===== config.mk =====
export PLATFORM = ihp-sg13g2
export DESIGN_NAME = param_serializer
export DESIGN_NICKNAME = d
export VERILOG_FILES = /design/src/rtl/param_serializer.sv
export SDC_FILE = /design/constraint.sdc
export NUM_CORES = 1
export LEC_CHECK = 0
export BUFFER_PORTS_ARGS = -buffer_cell sg13g2_buf_2
export CAP_MARGIN = 20
export CORE_ASPECT_RATIO = 0.6
export CORE_MARGIN = 20
export CORE_UTILIZATION = 65
export DETAILED_ROUTE_END_ITERATION = 6
export PLACE_DENSITY = 0.88
export SETUP_SLACK_MARGIN = 0.5
export SYNTH_ARGS = -nofsm -noshare
export SYNTH_HDL_FRONTEND = slang
export SYNTH_SLANG_ARGS = --single-unit
export TNS_END_PERCENT = 10

===== constraint.sdc =====
create_clock -name clock -period 3.05 [get_ports clock]
set_input_delay 0.4575 -clock clock [delete_from_list [all_inputs] [get_ports clock]]
set_output_delay 0.4575 -clock clock [all_outputs]
set_load 0.02 [all_outputs]

===== src/rtl/param_serializer.sv =====
// Parallel-to-serial transmitter with programmable half-period divider,
// selectable bit order and a one-word holding register for gapless chaining.
module param_serializer #(
    parameter int unsigned WIDTH     = 8,
    parameter int unsigned DIV_WIDTH = 32
) (
    input  logic                 clock,
    input  logic                 reset_n,
    input  logic [WIDTH-1:0]     par_data,
    input  logic [DIV_WIDTH-1:0] divider,
    input  logic                 msb_first,
    input  logic                 store,
    output logic                 ser_clock,
    output logic                 ser_data,
    output logic                 ready,
    output logic                 empty,
    output logic                 done,
    output logic                 overrun
);

    localparam int unsigned BCW = $clog2(WIDTH);
    localparam logic [BCW-1:0] LAST_BIT = BCW'(WIDTH - 1);

    typedef enum logic {
        S_IDLE,
        S_SHIFT
    } state_t;

    state_t               r_state, w_state;
    logic [WIDTH-1:0]     r_shift, w_shift;
    logic                 r_msb, w_msb;
    logic [DIV_WIDTH-1:0] r_div, w_div;
    logic [DIV_WIDTH-1:0] r_cnt, w_cnt;
    logic [BCW-1:0]       r_bitcnt, w_bitcnt;
    logic                 r_sclk, w_sclk;
    logic                 r_sdata, w_sdata;
    logic                 r_hold_v, w_hold_v;
    logic [WIDTH-1:0]     r_hold_data, w_hold_data;
    logic [DIV_WIDTH-1:0] r_hold_div, w_hold_div;
    logic                 r_hold_msb, w_hold_msb;
    logic                 r_done, w_done;
    logic                 r_overrun, w_overrun;
    logic                 r_ready, w_ready;
    logic                 r_empty, w_empty;

    logic                 w_load;
    logic                 w_direct;
    logic [WIDTH-1:0]     w_ld_data;
    logic [DIV_WIDTH-1:0] w_ld_div;
    logic                 w_ld_msb;

    function automatic logic first_bit(input logic [WIDTH-1:0] d, input logic m);
        return m ? d[WIDTH-1] : d[0];
    endfunction

    // Next-state: bit timing, word hand-off and holding-register management
    always_comb begin
        w_state     = r_state;
        w_shift     = r_shift;
        w_msb       = r_msb;
        w_div       = r_div;
        w_cnt       = r_cnt;
        w_bitcnt    = r_bitcnt;
        w_sclk      = r_sclk;
        w_sdata     = r_sdata;
        w_hold_v    = r_hold_v;
        w_hold_data = r_hold_data;
        w_hold_div  = r_hold_div;
        w_hold_msb  = r_hold_msb;
        w_done      = 1'b0;
        w_overrun   = r_overrun;
        w_load      = 1'b0;
        w_direct    = 1'b0;
        w_ld_data   = par_data;
        w_ld_div    = divider;
        w_ld_msb    = msb_first;

        case (r_state)
            S_IDLE: begin
                if (store) begin
                    w_load = 1'b1;
                end
            end
            S_SHIFT: begin
                if (r_cnt != '0) begin
                    w_cnt = r_cnt - DIV_WIDTH'(1);
                end else begin
                    w_cnt  = r_div;
                    w_sclk = ~r_sclk;
                    if (r_sclk) begin
                        if (r_bitcnt == LAST_BIT) begin
                            w_done = 1'b1;
                            if (r_hold_v) begin
                                w_load    = 1'b1;
                                w_ld_data = r_hold_data;
                                w_ld_div  = r_hold_div;
                                w_ld_msb  = r_hold_msb;
                                w_hold_v  = 1'b0;
                            end else if (store) begin
                                w_load   = 1'b1;
                                w_direct = 1'b1;
                            end else begin
                                w_state = S_IDLE;
                                w_sdata = 1'b0;
                            end
                        end else begin
                            w_bitcnt = r_bitcnt + BCW'(1);
                            w_shift  = r_msb ? (r_shift << 1) : (r_shift >> 1);
                            w_sdata  = r_msb ? w_shift[WIDTH-1] : w_shift[0];
                        end
                    end
                end
            end
            default: begin
                w_state = S_IDLE;
            end
        endcase

        // A load starts the low half of the first bit period
        if (w_load) begin
            w_state  = S_SHIFT;
            w_shift  = w_ld_data;
            w_div    = w_ld_div;
            w_msb    = w_ld_msb;
            w_cnt    = w_ld_div;
            w_bitcnt = '0;
            w_sclk   = 1'b0;
            w_sdata  = first_bit(w_ld_data, w_ld_msb);
        end

        if (store) begin
            if (r_hold_v) begin
                w_overrun = 1'b1;
            end else if ((r_state == S_SHIFT) && !w_direct) begin
                w_hold_v    = 1'b1;
                w_hold_data = par_data;
                w_hold_div  = divider;
                w_hold_msb  = msb_first;
            end
        end

        w_ready = !w_hold_v;
        w_empty = (w_state == S_IDLE) && !w_hold_v;
    end

    always_ff @(posedge clock) begin
        if (!reset_n) begin
            r_state     <= S_IDLE;
            r_shift     <= '0;
            r_msb       <= 1'b0;
            r_div       <= '0;
            r_cnt       <= '0;
            r_bitcnt    <= '0;
            r_sclk      <= 1'b0;
            r_sdata     <= 1'b0;
            r_hold_v    <= 1'b0;
            r_hold_data <= '0;
            r_hold_div  <= '0;
            r_hold_msb  <= 1'b0;
            r_done      <= 1'b0;
            r_overrun   <= 1'b0;
            r_ready     <= 1'b1;
            r_empty     <= 1'b1;
        end else begin
            r_state     <= w_state;
            r_shift     <= w_shift;
            r_msb       <= w_msb;
            r_div       <= w_div;
            r_cnt       <= w_cnt;
            r_bitcnt    <= w_bitcnt;
            r_sclk      <= w_sclk;
            r_sdata     <= w_sdata;
            r_hold_v    <= w_hold_v;
            r_hold_data <= w_hold_data;
            r_hold_div  <= w_hold_div;
            r_hold_msb  <= w_hold_msb;
            r_done      <= w_done;
            r_overrun   <= w_overrun;
            r_ready     <= w_ready;
            r_empty     <= w_empty;
        end
    end

    assign ser_clock = r_sclk;
    assign ser_data  = r_sdata;
    assign ready     = r_ready;
    assign empty     = r_empty;
    assign done      = r_done;
    assign overrun   = r_overrun;

endmodule


## After elaboration in Yosys (flattened, before gate mapping)

Index checks and enable logic that the tools add are counted.

| storage, ports and cells | value |
|---|---|
| register bits | 125 |
| output and inout bits | 6 |
| bits of input ports | 44 |

| operators by class | value |
|---|---|
| add/sub/neg operators | 2 |
| equality and inequality tests | 5 |
| multiplexer cells | 57 |
| reductions and logical operators | 15 |
| bitwise logic cells | 7 |

Operator list:

| operator | number |
|---|---|
| $mux 32 | 8 |
| $mux 8 | 11 |
| $mux 1 | 37 |
| $reduce_bool 32->1 | 1 |
| $sub 32x1->32 const B | 1 |
| $reduce_and 4->1 | 2 |
| $not 1->1 | 7 |
| $ne 3x3->1 const B | 2 |
| $reduce_and 5->1 | 1 |
| $ne 2x2->1 const B | 2 |
| $reduce_and 2->1 | 2 |
| $reduce_bool 2->1 | 2 |
| $reduce_or 4->1 | 1 |
| $add 3x1->3 const B | 1 |
| $eq 3x3->1 const B | 1 |
| $reduce_and 3->1 | 1 |
| $logic_and 1x1->1 | 2 |
| $logic_not 1->1 | 2 |
| $pmux 1 s2 | 1 |
| $reduce_or 2->1 | 1 |

## Depth between registers and ports, before layout

Gate-level depths: netlist of the first run.

| logic depth | value |
|---|---|
| word-level depth | 13 |
| mapped depth | 11 |

## Worst setup path after synthesis of the first run

No wires, ideal clock.

| timing path | value |
|---|---|
| path type | flip-flop to flip-flop |
| start point | reg r_cnt[9] |
| end point | reg r_cnt[31] |
| period minus slack after synthesis | 1.479 ns |
| setup slack | 1.571 ns |
| path buffers | 3 |
| library setup time | 0.120 ns |
| arrival time | 1.359 ns |
| required time | 2.930 ns |
| cell stages (with the launch flop) | 10 |
| cell sequence | dfrbpq_1 nor4_2 nand3_1 buf_2 or4_1 buf_4 buf_2 mux2_1 nand3_1 nand3_1 |

| on the way | value |
|---|---|
| longest elaborated chain between the ends | 4 |
| elaborated cells between the ends (all ways) | 10 |
| classes of those cells | add/sub: 1; mux: 7; reduce/logical: 2 |

Ends and longest elaborated chain:

| item | line | text |
|---|---|---|
| start: declaration | 33 | `logic [DIV_WIDTH-1:0] r_cnt, w_cnt;` |
| start signal: assignment | 169 | `r_cnt <= w_cnt;` |
| $sub 32x1->32 / $reduce_bool 32->1 (equally long branches) | 86, 85 |  |
| $mux 32 / $mux 1 (equally long branches) | 85 | `if (r_cnt != '0) begin` |
| $mux 32 / $pmux 1 s2 (equally long branches) | 78 | `case (r_state)` |
| $mux 32 / $reduce_bool 2->1 (equally long branches) | - |  |

Several ways; a longest one is shown, not always the timed one. The select of a mux whose other input is x is not followed.
A chain may end at the register's enable or synchronous reset.

## Worst setup path in the final report of the first run

| timing path | value |
|---|---|
| start point | reg r_cnt[5] |
| end point | reg r_cnt[0] |

| on the way | value |
|---|---|
| longest elaborated chain between the ends | 4 |
| elaborated cells between the ends (all ways) | 9 |
| classes of those cells | mux: 7; reduce/logical: 2 |

Ends and longest elaborated chain:

| item | line |
|---|---|
| $reduce_bool 32->1 (*) | 85 |
| $mux 1 / $mux 32 (equally long branches) | 85 |
| $pmux 1 s2 / $mux 32 (equally long branches) | 78 |
| $mux 32 / $reduce_bool 2->1 (equally long branches) | - |

Mark *: on every way between the ends. The rest lies on a longest branch, timed or not. The select of a mux whose other input is x is not followed.

==> impl_results.md, run 1 <==
* DR vias at 7042
* Dpl cells at between 900 and 1000
* Syn avg cell area at approximately 16 um^2
* Placed Area at 13860 um^2
* Worst EP arrival at 2590 ps
* Yosys reg bits at 125
* Die H at between 100 and 150 um
* Synth top area cells: dfrbpq_1 49%, mux2_1 7.9%, a21oi_1 7.7%
* Final hold violation count at 0
* Pwr dens at 327.6 nW/um^2
* Initial antenna violation count at 0
* CP startpoint kind: flop
* TritonCTS clock tree: done
* Hold path cells at 3
* Area of the multi-input gates at 5614 um^2
* Reg-to-reg slack, setup at 670 ps
* Post-Synthesis Cells at about 790
* Num rows at 27
* Detailed-route wire length at 31.80 mm
* Via/cell ratio at 6.864
* Final period util at approximately 78%
* Metal4 wire length at between 2 and 3 mm
* Clock skew at roughly 7.5 ps
* Design area at around 15000 um^2
* Die area at 32540 um^2
* Initial DRC Count at 832
* Drt wl/cell at 31.00 um
* Metal2 WL at 14.07 mm
* Diode count at 0
* Distinct cell type count after synthesis at 32
* Largest net degree at the start of global routing at 17
* RSZ-0062 raised after global routing: false
* Setup TNS at 0 ps
* Register area at 6124 um^2
* Slew @ Worst Pin at 582.8 ps
* WL Metal3 at between 10 and 15 mm
* Finish-stage setup viols at 0
* Die width at ~220 um
* RePlAce Congestion at 0.5155
* Hold slack at 275.9 ps
* # resized after CTS at 0
* Hpwl dp at 21.35 mm
* Clock-pin slew on the worst setup and hold paths at 20 ps
* Core ar. at about 18000 um^2
* Top Ports at 50
* Status: complete, but fails checks
* Drt drc at 0
* Number of tapcells at 0
* CTS Buffer Depth at 3
* Max H-tree Level at 5
* Grt ovf at 0
* CTS Buf Count at 49
* Post-synthesis sequential area ratio at about half
* First-pass GRT wire length at 48.42 mm
* Hold Crit Endpoint: r_hold_div[17]
* Max-cap violations at 0
* Yosys Warn Count at 1
* Layout Cells excl Fill at slightly above 1000
* Failing checks: fanout limit
* Postcts setup bufs at 0
* Most frequent cells in the layout: 125 x dfrbpq_1, 125 x tiehi, 107 x a21oi_1, 78 x buf_1, 71 x o21ai_1
* Reg2Reg Capture Point: r_cnt[0]
* Setup CP Type: reg2reg
* Worst Min Path Start: divider[17]
* Max-fanout violation count at 1
* Initial Util at 68.90%
* GRT Resource Usage Total at between 10 and 15%
* Hold-fix buffers at CTS at 0
* Final slew viol count at 0
* Share of cells above drive strength 1 at 10.43%
* I/O Buffers at 49
* RR Startpoint: r_cnt[5]
* Fin nets at 1069
* Area fraction of the dominant cell type after synthesis at 48.51%
* Worst-Skew Late Latency at 370 ps
* CP Data Required Time at around 3300 ps
* Rel. slew slack at between 70% and 80%
* Post-Syn Area at 12620 um^2
* Crit path max fanout at 7
* Highest Signal Layer: Metal5
* 1st-pass router iterations at 5
* Total chip power at 5.043 mW
* Maximum VDD drop at 6338 uV
* Sink Count at 125
* Root Driver: buf_8
* Fmax at 420.4 MHz
* Leakage power at 309.2 nW
* Vias in the first global route at 6797
* Area Overhead vs Synth at 21.93%
* Layout fillers at approximately 600
* CP Capture Type: flop
* Min Tclk post-route at about 2400 ps
* Min-delay worst type: in2reg
* Leading area contributor after synthesis: dfrbpq_1
* Antenna Violating Nets Remaining at 0
* Worst r2r path cells at 9
==> report_power, final <==
| part | total, mW | switching (mW) | internal [mW] |
|---|---|---|---|
| clock | 2.21 | 0.653 | 1.55 |
| combinational | 0.422 | 0.274 | 0.148 |
| sequential | 2.41 | 0.0612 | 2.35 |
==> kinds of logic (layout without fill, tap and decap cells) <==
| logic type | count (synthesis) | in the layout | synth area share, % |
|---|---|---|---|
| compound gates | 202 | 202 | 15.23 |
| other cells | 1 | 125 | 0.05749 |
| mux | 55 | 55 | 7.905 |
| simple gates | 294 | 294 | 20.64 |
| buf+inv | 105 | 219 | 6.971 |
| xor+xnor | 6 | 6 | 0.6899 |
| flops | 125 | 125 | 48.51 |
==> synthesized netlist by cell type <==
| cell | n |
|---|---|
| a21o_1 | 8 |
| a21oi_1 | 107 |
| a221oi_1 | 9 |
| a22oi_1 | 7 |
| and2_1 | 8 |
| and3_1 | 2 |
| and4_1 | 1 |
| buf_1 | 32 |
| buf_2 | 14 |
| buf_4 | 16 |
| buf_8 | 3 |
| dfrbpq_1 | 125 |
| inv_1 | 40 |
| mux2_1 | 55 |
| nand2_1 | 61 |
| nand2b_1 | 45 |
| nand3_1 | 36 |
| nand4_1 | 12 |
| nor2_1 | 60 |
| nor2_2 | 2 |
| nor2b_1 | 10 |
| nor3_1 | 28 |
| nor3_2 | 4 |
| nor4_1 | 8 |
| nor4_2 | 3 |
| o21ai_1 | 71 |
| or2_1 | 6 |
| or3_1 | 3 |
| or4_1 | 5 |
| tiehi | 1 |
| xnor2_1 | 3 |
| xor2_1 | 3 |
==> final cells by class <==
cell class | count | area share [%]
timing repair buffer | 127 | 6.565
multi-input combinational | 557 | 36.47
clock inverter | 3 | 0.1061
clock buffer | 49 | 9.771
sequential | 125 | 39.78
inverter | 40 | 1.414
tie | 125 | 5.893
==> worst max-delay path, stage by stage (launching register included) <==
cell	delay, ps
dfrbpq_1	230
nor3_2	220
nand4_1	340
nor2_2	250
a21oi_1	310
buf_1	190
buf_1	190
buf_1	170
o21ai_1	210
a221oi_1	120
==> sequential cells by signal (all words and copies together), names as in the netlist <==
register     count
r_bitcnt         3
r_cnt           32
done             1
r_shift          8
ready            1
r_hold_msb       1
r_div           32
r_state          1
ser_clock        1
empty            1
ser_data         1
r_hold_div      32
overrun          1
r_msb            1
r_hold_v         1
r_hold_data      8
==> worst max path at each step <==
| stage | start | depth (start not counted) | end |
|---|---|---|---|
| after global placement | r_cnt[9] | 10 | r_cnt[0] |
| after detailed placement | r_cnt[9] | 10 | r_cnt[0] |
| after global routing | r_cnt[9] | 10 | r_cnt[0] |
| final | r_cnt[5] | 9 | r_cnt[0] |
| after CTS | r_cnt[9] | 10 | r_cnt[0] |
| after floorplan | r_cnt[9] | 9 | r_cnt[31] |
==> metal layers <==
layer,GRT usage [%],vias up
Metal1,-,3175
Metal2,31.12,3262
Metal3,21.16,570
Metal4,0.8442,35
Metal5,0.08536,-
==> through the flow <==
stage | worst slack [ps] | utilization [%]
2_1_floorplan | 1571 | -
3_3_place_gp | 843.6 | 75.64
3_5_place_dp | 733.1 | 75.64
4_1_cts | 645.2 | 83.94
5_1_grt | 592.4 | 84.02
6_report | 671.4 | 84.02
(Power assumes the default switching activity.)
==> inputs of run 2 (changes only) <==
- CORE_UTILIZATION: 65 -> 55
- PLACE_DENSITY: 0.88 -> 0.79
- clock period: 3.05 -> 2 ns (I/O delays scaled with it)
==> impl_results.md, run 2 (synthesis gave the netlist of run 1 again) <==
* Crit path from: r_cnt[19]
* Max-fanout violation count at 1
* Detailed-route wire length at 31.49 mm
* Initial DRC Count at 503
* CTS Buffer Depth at 3
* Drt wl/cell at 28.58 um
* Leakage power at approximately 480 nW
* Die area at 37070 um^2
* Area Overhead vs Synth at 32.39%
* Maximum VDD drop at slightly below 10000 uV
* Setup TNS at 0 ps
* I/O Buffers at 49
* Most frequent cells in the layout: 125 x tiehi, 114 x dfrbpq_1, 101 x a21oi_1, 96 x buf_1, 79 x buf_2
* Die H at 157.4 um
* Share of cells above drive strength 1 at 17.97%
* CTS Buf Count at between 40 and 50
* CP Capture Type: flop
* Sink Count at 125
* Fmax at 577.8 MHz
* Reg2Reg Capture Point: r_div[2]
* Drt drc at 0
* RSZ-0062 raised after global routing: true
* Hold slack at ~120 ps
* Design area at 16710 um^2
* Worst r2r path cells at 10
* Grt ovf at 0
* Worst-Skew Late Latency at roughly 370 ps
* Hold path cells at 3
* Rel. slew slack at 85.55%
* Max-cap violations at 0
* Top Ports at 50
* Slew @ Worst Pin at 362.3 ps
* Crit path max fanout at 8
* Setup CP Type: reg2reg
* Finish-stage setup viols at 0
* Largest net degree at the start of global routing at 17
* Pwr dens at ~470 nW/um^2
* Die width at ~240 um
* Failing checks: fanout limit
* Fin nets at 1145
* Diode count at 0
* First-pass GRT wire length at 44.04 mm
* Hpwl dp at a little under 20 mm
* Final hold violation count at 0
* Number of tapcells at 0
* Layout fillers at 868
* Reg-to-reg slack, setup at roughly 270 ps
* Vias in the first global route at 6707
* RePlAce Congestion at 0.5043
* Initial antenna violation count at 0
* Root Driver: buf_8
* 1st-pass router iterations at 4
* Clock skew at about 5.8 ps
* GRT Resource Usage Total at 10.38%
* RR Startpoint: r_cnt[19]
* CP startpoint kind: flop
* Worst EP arrival at 1970 ps
* Final period util at between 80% and 90%
* Clock-pin slew on the worst setup and hold paths at 20 ps
* Antenna Violating Nets Remaining at 0
* DR vias at 6844
* Initial Util at between 50 and 60%
* TritonCTS clock tree: done
* CP Data Required Time at 2240 ps
* Commonest non-fill, non-tap cell in the layout: tiehi
* Status: complete, but fails checks
* Num rows at 30
* Via/cell ratio at 6.211
* Core ar. at 22150 um^2
* Min-delay worst type: in2reg
* Worst Min Path Start: divider[21]
* Final slew viol count at 0
* Largest regs: r_cnt x32, r_div x32, r_hold_div x32
* Hold Crit Endpoint: r_hold_div[21]
* Min Tclk post-route at 1731 ps
* Max H-tree Level at 5
* Placed Area at 14060 um^2
run 2: worst max-delay path by stage:
| stage | endpoint | depth (start not counted) |
|---|---|---|
| final | r_div[2] | 10 |
| after CTS | r_cnt[7] | 10 |
| after detailed placement | r_cnt[22] | 9 |
| after global placement | r_shift[2] | 10 |
| after global routing | r_cnt[11] | 9 |
| after floorplan | r_cnt[31] | 9 |
run 2: power breakdown:
part | internal, mW | switching (mW)
Clock | 2.37 | 0.987
Combinational | 0.307 | 0.444
Sequential | 3.59 | 0.0898
run 2: layout make-up:
type,instances,area [um^2],area share (%)
Timing Repair Buffer,203,2166,12.96
Sequential cell,125,6144,36.76
Tie cell,125,907.2,5.428
Clock buffer,49,1504,8.999
Inverter,40,217.7,1.303
Clock inverter,3,16.33,0.09770
Multi-Input combinational cell,557,5759,34.45
run 2: stage by stage:
| stage | util [%] | power [mW] | setup slack, ps | instances |
|---|---|---|---|---|
| floorplan | - | 4.102 | 520.5 | 912 |
| global placement | 63.42 | 4.264 | 181.3 | 987 |
| detailed placement | 63.48 | 4.282 | 120.8 | 989 |
| CTS | 72.96 | 7.668 | 356.7 | 1077 |
| global route | 75.45 | 7.978 | 202.4 | 1102 |
| finish | 75.45 | 7.792 | 269.3 | 1102 |
run 2: repair_timing:
action	4_1_cts	5_1_grt
setup endpoints to repair	119	120
setup buffers	36	25
pin swaps	20	28
hold buffers	0	0
gates resized for setup	47	57
run 2: per-layer routing:
| metal | vias up | part of all wire, % | wire [um] | track usage (%) |
|---|---|---|---|---|
| Metal5 | - | 0.070 | 22 | 0 |
| Metal3 | 314 | 49 | 15340 | 19.17 |
| Metal4 | 3 | 5.8 | 1813 | 0.1946 |
| Metal2 | 3191 | 45 | 14310 | 22.49 |
| Metal1 | 3336 | - | - | - |
run 2: critical path, stage by stage, from the launching register on:
cell and delay [ps]:
dfrbpq_1 230, nor2_1 120, nand4_1 130, buf_2 120, or4_1 280, buf_1 110, buf_4 110, buf_8 90
mux2_1 140, o21ai_1 210, a21oi_1 70
==> inputs of run 3 (changes only) <==
- ABC_AREA: unset -> 1
- CORE_UTILIZATION: 55 -> 54
- CTS_CLUSTER_SIZE: unset -> 8
- PLACE_DENSITY: 0.79 -> 0.78
==> impl_results.md, run 3 <==
* CP Data Required Time at approximately 2200 ps
* Slowest cell on crit path: dfrbpq_2
* TritonCTS clock tree: done
* Status: complete, but fails checks
* Largest net degree at the start of global routing at 17
* Leakage power at 472.3 nW
* First-pass GRT wire length at 40.71 mm
* Root Driver: buf_8
* Die width at 233.7 um
* Hold slack at 145.6 ps
* Max H-tree Level at 5
* Primary FF master, synth: dfrbpq_1
* Max-fanout violation count at 1
* Failing checks: fanout limit, setup timing
* Number of tapcells at 0
* 1st-pass router iterations at 5
* DR vias at between 6000 and 7000
* Initial Util at 55.44%
* Crit path buf inv count at 3
* Share of cells above drive strength 1 at ~20%
* Final period util at 106.9%
* Post-synthesis sequential area ratio at just over 50%
* Final slew viol count at 0
* Diode count at 0
* Commonest non-fill, non-tap cell in the layout: a21oi_1
* Fmax at around 470 MHz
* Via/cell ratio at 5.723
* Fin nets at 1163
* Crit path max fanout at 7
* Initial DRC Count at approximately 310
* Placed Area at 14120 um^2
* Grt ovf at 0
* Yosys Warn Count at 1
* Initial antenna violation count at 0
* Reg-to-reg slack, setup at -140 ps
* Maximum VDD drop at 11410 uV
* Num rows at 30
* Final hold violation count at 0
* I/O Buffers at 49
* Worst EP arrival at 2360 ps
* Post-Syn Area at 12160 um^2
* Clock-pin slew on the worst setup and hold paths at ~20 ps
* Detailed-route wire length at 26.12 mm
* Min-delay worst type: in2reg
* Die H at 156.2 um
* Worst-Skew Late Latency at 370 ps
* Clock skew at between 9 and 10 ps
* Design area at 16530 um^2
* Leading area contributor after synthesis: dfrbpq_1
* Post-Synthesis Cells at 817
* Yosys reg bits at 125
* Hpwl dp at 18.13 mm
* CP peak stage delay at 180 ps
* Top Ports at 50
* Finish-stage setup viols at 105
* CP startpoint kind: flop
* Max-cap violations at 0
* Area fraction of the dominant cell type after synthesis at about half
* Core ar. at 21940 um^2
* Worst path cell trace: nor2_2, nand4_1, nor3_2, nand4_1, nor3_2, nand4_1, nor3_2, buf_8, nand2_2, nand2_2, nand2b_2, buf_4, buf_4, a21oi_1, o21ai_1, a21oi_1
* Antenna Violating Nets Remaining at 0
* Syn avg cell area at 14.89 um^2
* Pwr dens at 468.7 nW/um^2
* Setup CP Type: reg2reg
* Rel. slew slack at 89.14%
* Vias in the first global route at 6589
* Drt drc at 0
* Most frequent cells in the layout: 162 x a21oi_1, 134 x o21ai_1, 125 x tiehi, 123 x dfrbpq_1, 90 x inv_1
* Total chip power at 7.746 mW
* RePlAce Congestion at 0.4839
* GRT Resource Usage Total at a little under a tenth
* Synth top area cells: dfrbpq_1 50%, a21oi_1 14%, o21ai_1 10%
* CP Capture Type: flop
* RSZ-0062 raised after global routing: true
* Area Overhead vs Synth at 35.88%
* Top cells by count, synth: 187 x a21oi_1, 134 x o21ai_1, 125 x dfrbpq_1
* Largest regs: r_cnt x32, r_div x32, r_hold_div x32
* Final worst slack at -138.6 ps
* Slew @ Worst Pin at 272.2 ps
* CTS Buf Count at 49
* CTS Buffer Depth at 3
* Sink Count at 125
* Distinct cell type count after synthesis at 32
* Most frequent cell after synthesis: a21oi_1
* Min Tclk post-route at 2139 ps
* Die area at approximately 37000 um^2
* Kind of cell adding the most delay to the critical path: simple AND/OR/NAND/NOR gates
* Drt wl/cell at 23.30 um
[run 3: path summary, 6_finish.rpt]
check,startpoint,end,cells past startpoint
worst max-delay path,r_cnt[0],r_div[20],16
worst min register to register,r_hold_div[4],r_hold_div[4],2
worst max register to register,r_cnt[0],r_div[20],16
worst min-delay path,divider[2],r_hold_div[2],3
[run 3: report_power, final]
group	switching, mW	internal, mW
Combinational	0.419	0.298
Sequential	0.0717	3.61
Clock	0.969	2.38
Total	1.46	6.29
[run 3: per-stage QoR]
step | TNS, ps | worst slack [ps] | cells | util [%]
finish | -7138 | -138.6 | 1121 | 75.34
global route | -26290 | -320.9 | 1121 | 75.34
CTS | -253.6 | -42.84 | 1117 | 73.98
detailed placement | -1526 | -91.94 | 1045 | 64.35
global placement | 0 | 42.97 | 1045 | 64.35
floorplan | -17660 | -176.8 | 941 | -
[run 3: worst reg2reg max path, stage delays in order (launching register included)]
cell,delay (ps)
dfrbpq_2,180
nor2_2,70
nand4_1,180
nor3_2,140
nand4_1,180
nor3_2,130
nand4_1,160
nor3_2,140
buf_8,120
nand2_2,60
nand2_2,40
nand2b_2,70
buf_4,120
buf_4,100
a21oi_1,70
o21ai_1,110
a21oi_1,120
[run 3: layer usage]
layer / wire, um / GRT usage (%) / vias to the layer above
Metal5: 0 / 0 / -
Metal1: - / - / 3355
Metal4: 914 / 0.1233 / 0
Metal2: 13330 / 22.31 / 2889
Metal3: 11880 / 15.82 / 171
[run 3: cells by family after synthesis]
| kind of cell | count (synthesis) | share of synthesized area, % |
|---|---|---|
| AO/OA/AOI/OAI | 343 | 26.08 |
| XOR/XNOR | 8 | 0.9548 |
| buffers and inverters | 151 | 9.160 |
| flip-flops | 125 | 50.35 |
| multiplexers | 6 | 0.8952 |
| other | 1 | 0.05968 |
| AND/OR/NAND/NOR | 183 | 12.50 |
[run 3: what timing repair did]
action,in CTS,in global routing
resized for setup,60,47
hold buffers,0,0
setup buffers,19,4
cloned,0,0
endpoints found under the setup margin,124,124
pin swaps,25,23
[run 3: layout make-up]
cell class                      count  area, um^2
Multi-Input combinational cell    540        5086
Clock inverter                      3       16.33
Sequential cell                   125        6127
Timing Repair Buffer              182        2299
Tie cell                          125       907.2
Fill cell                         949        5411
Inverter                           96       578.8
Clock buffer                       50        1511
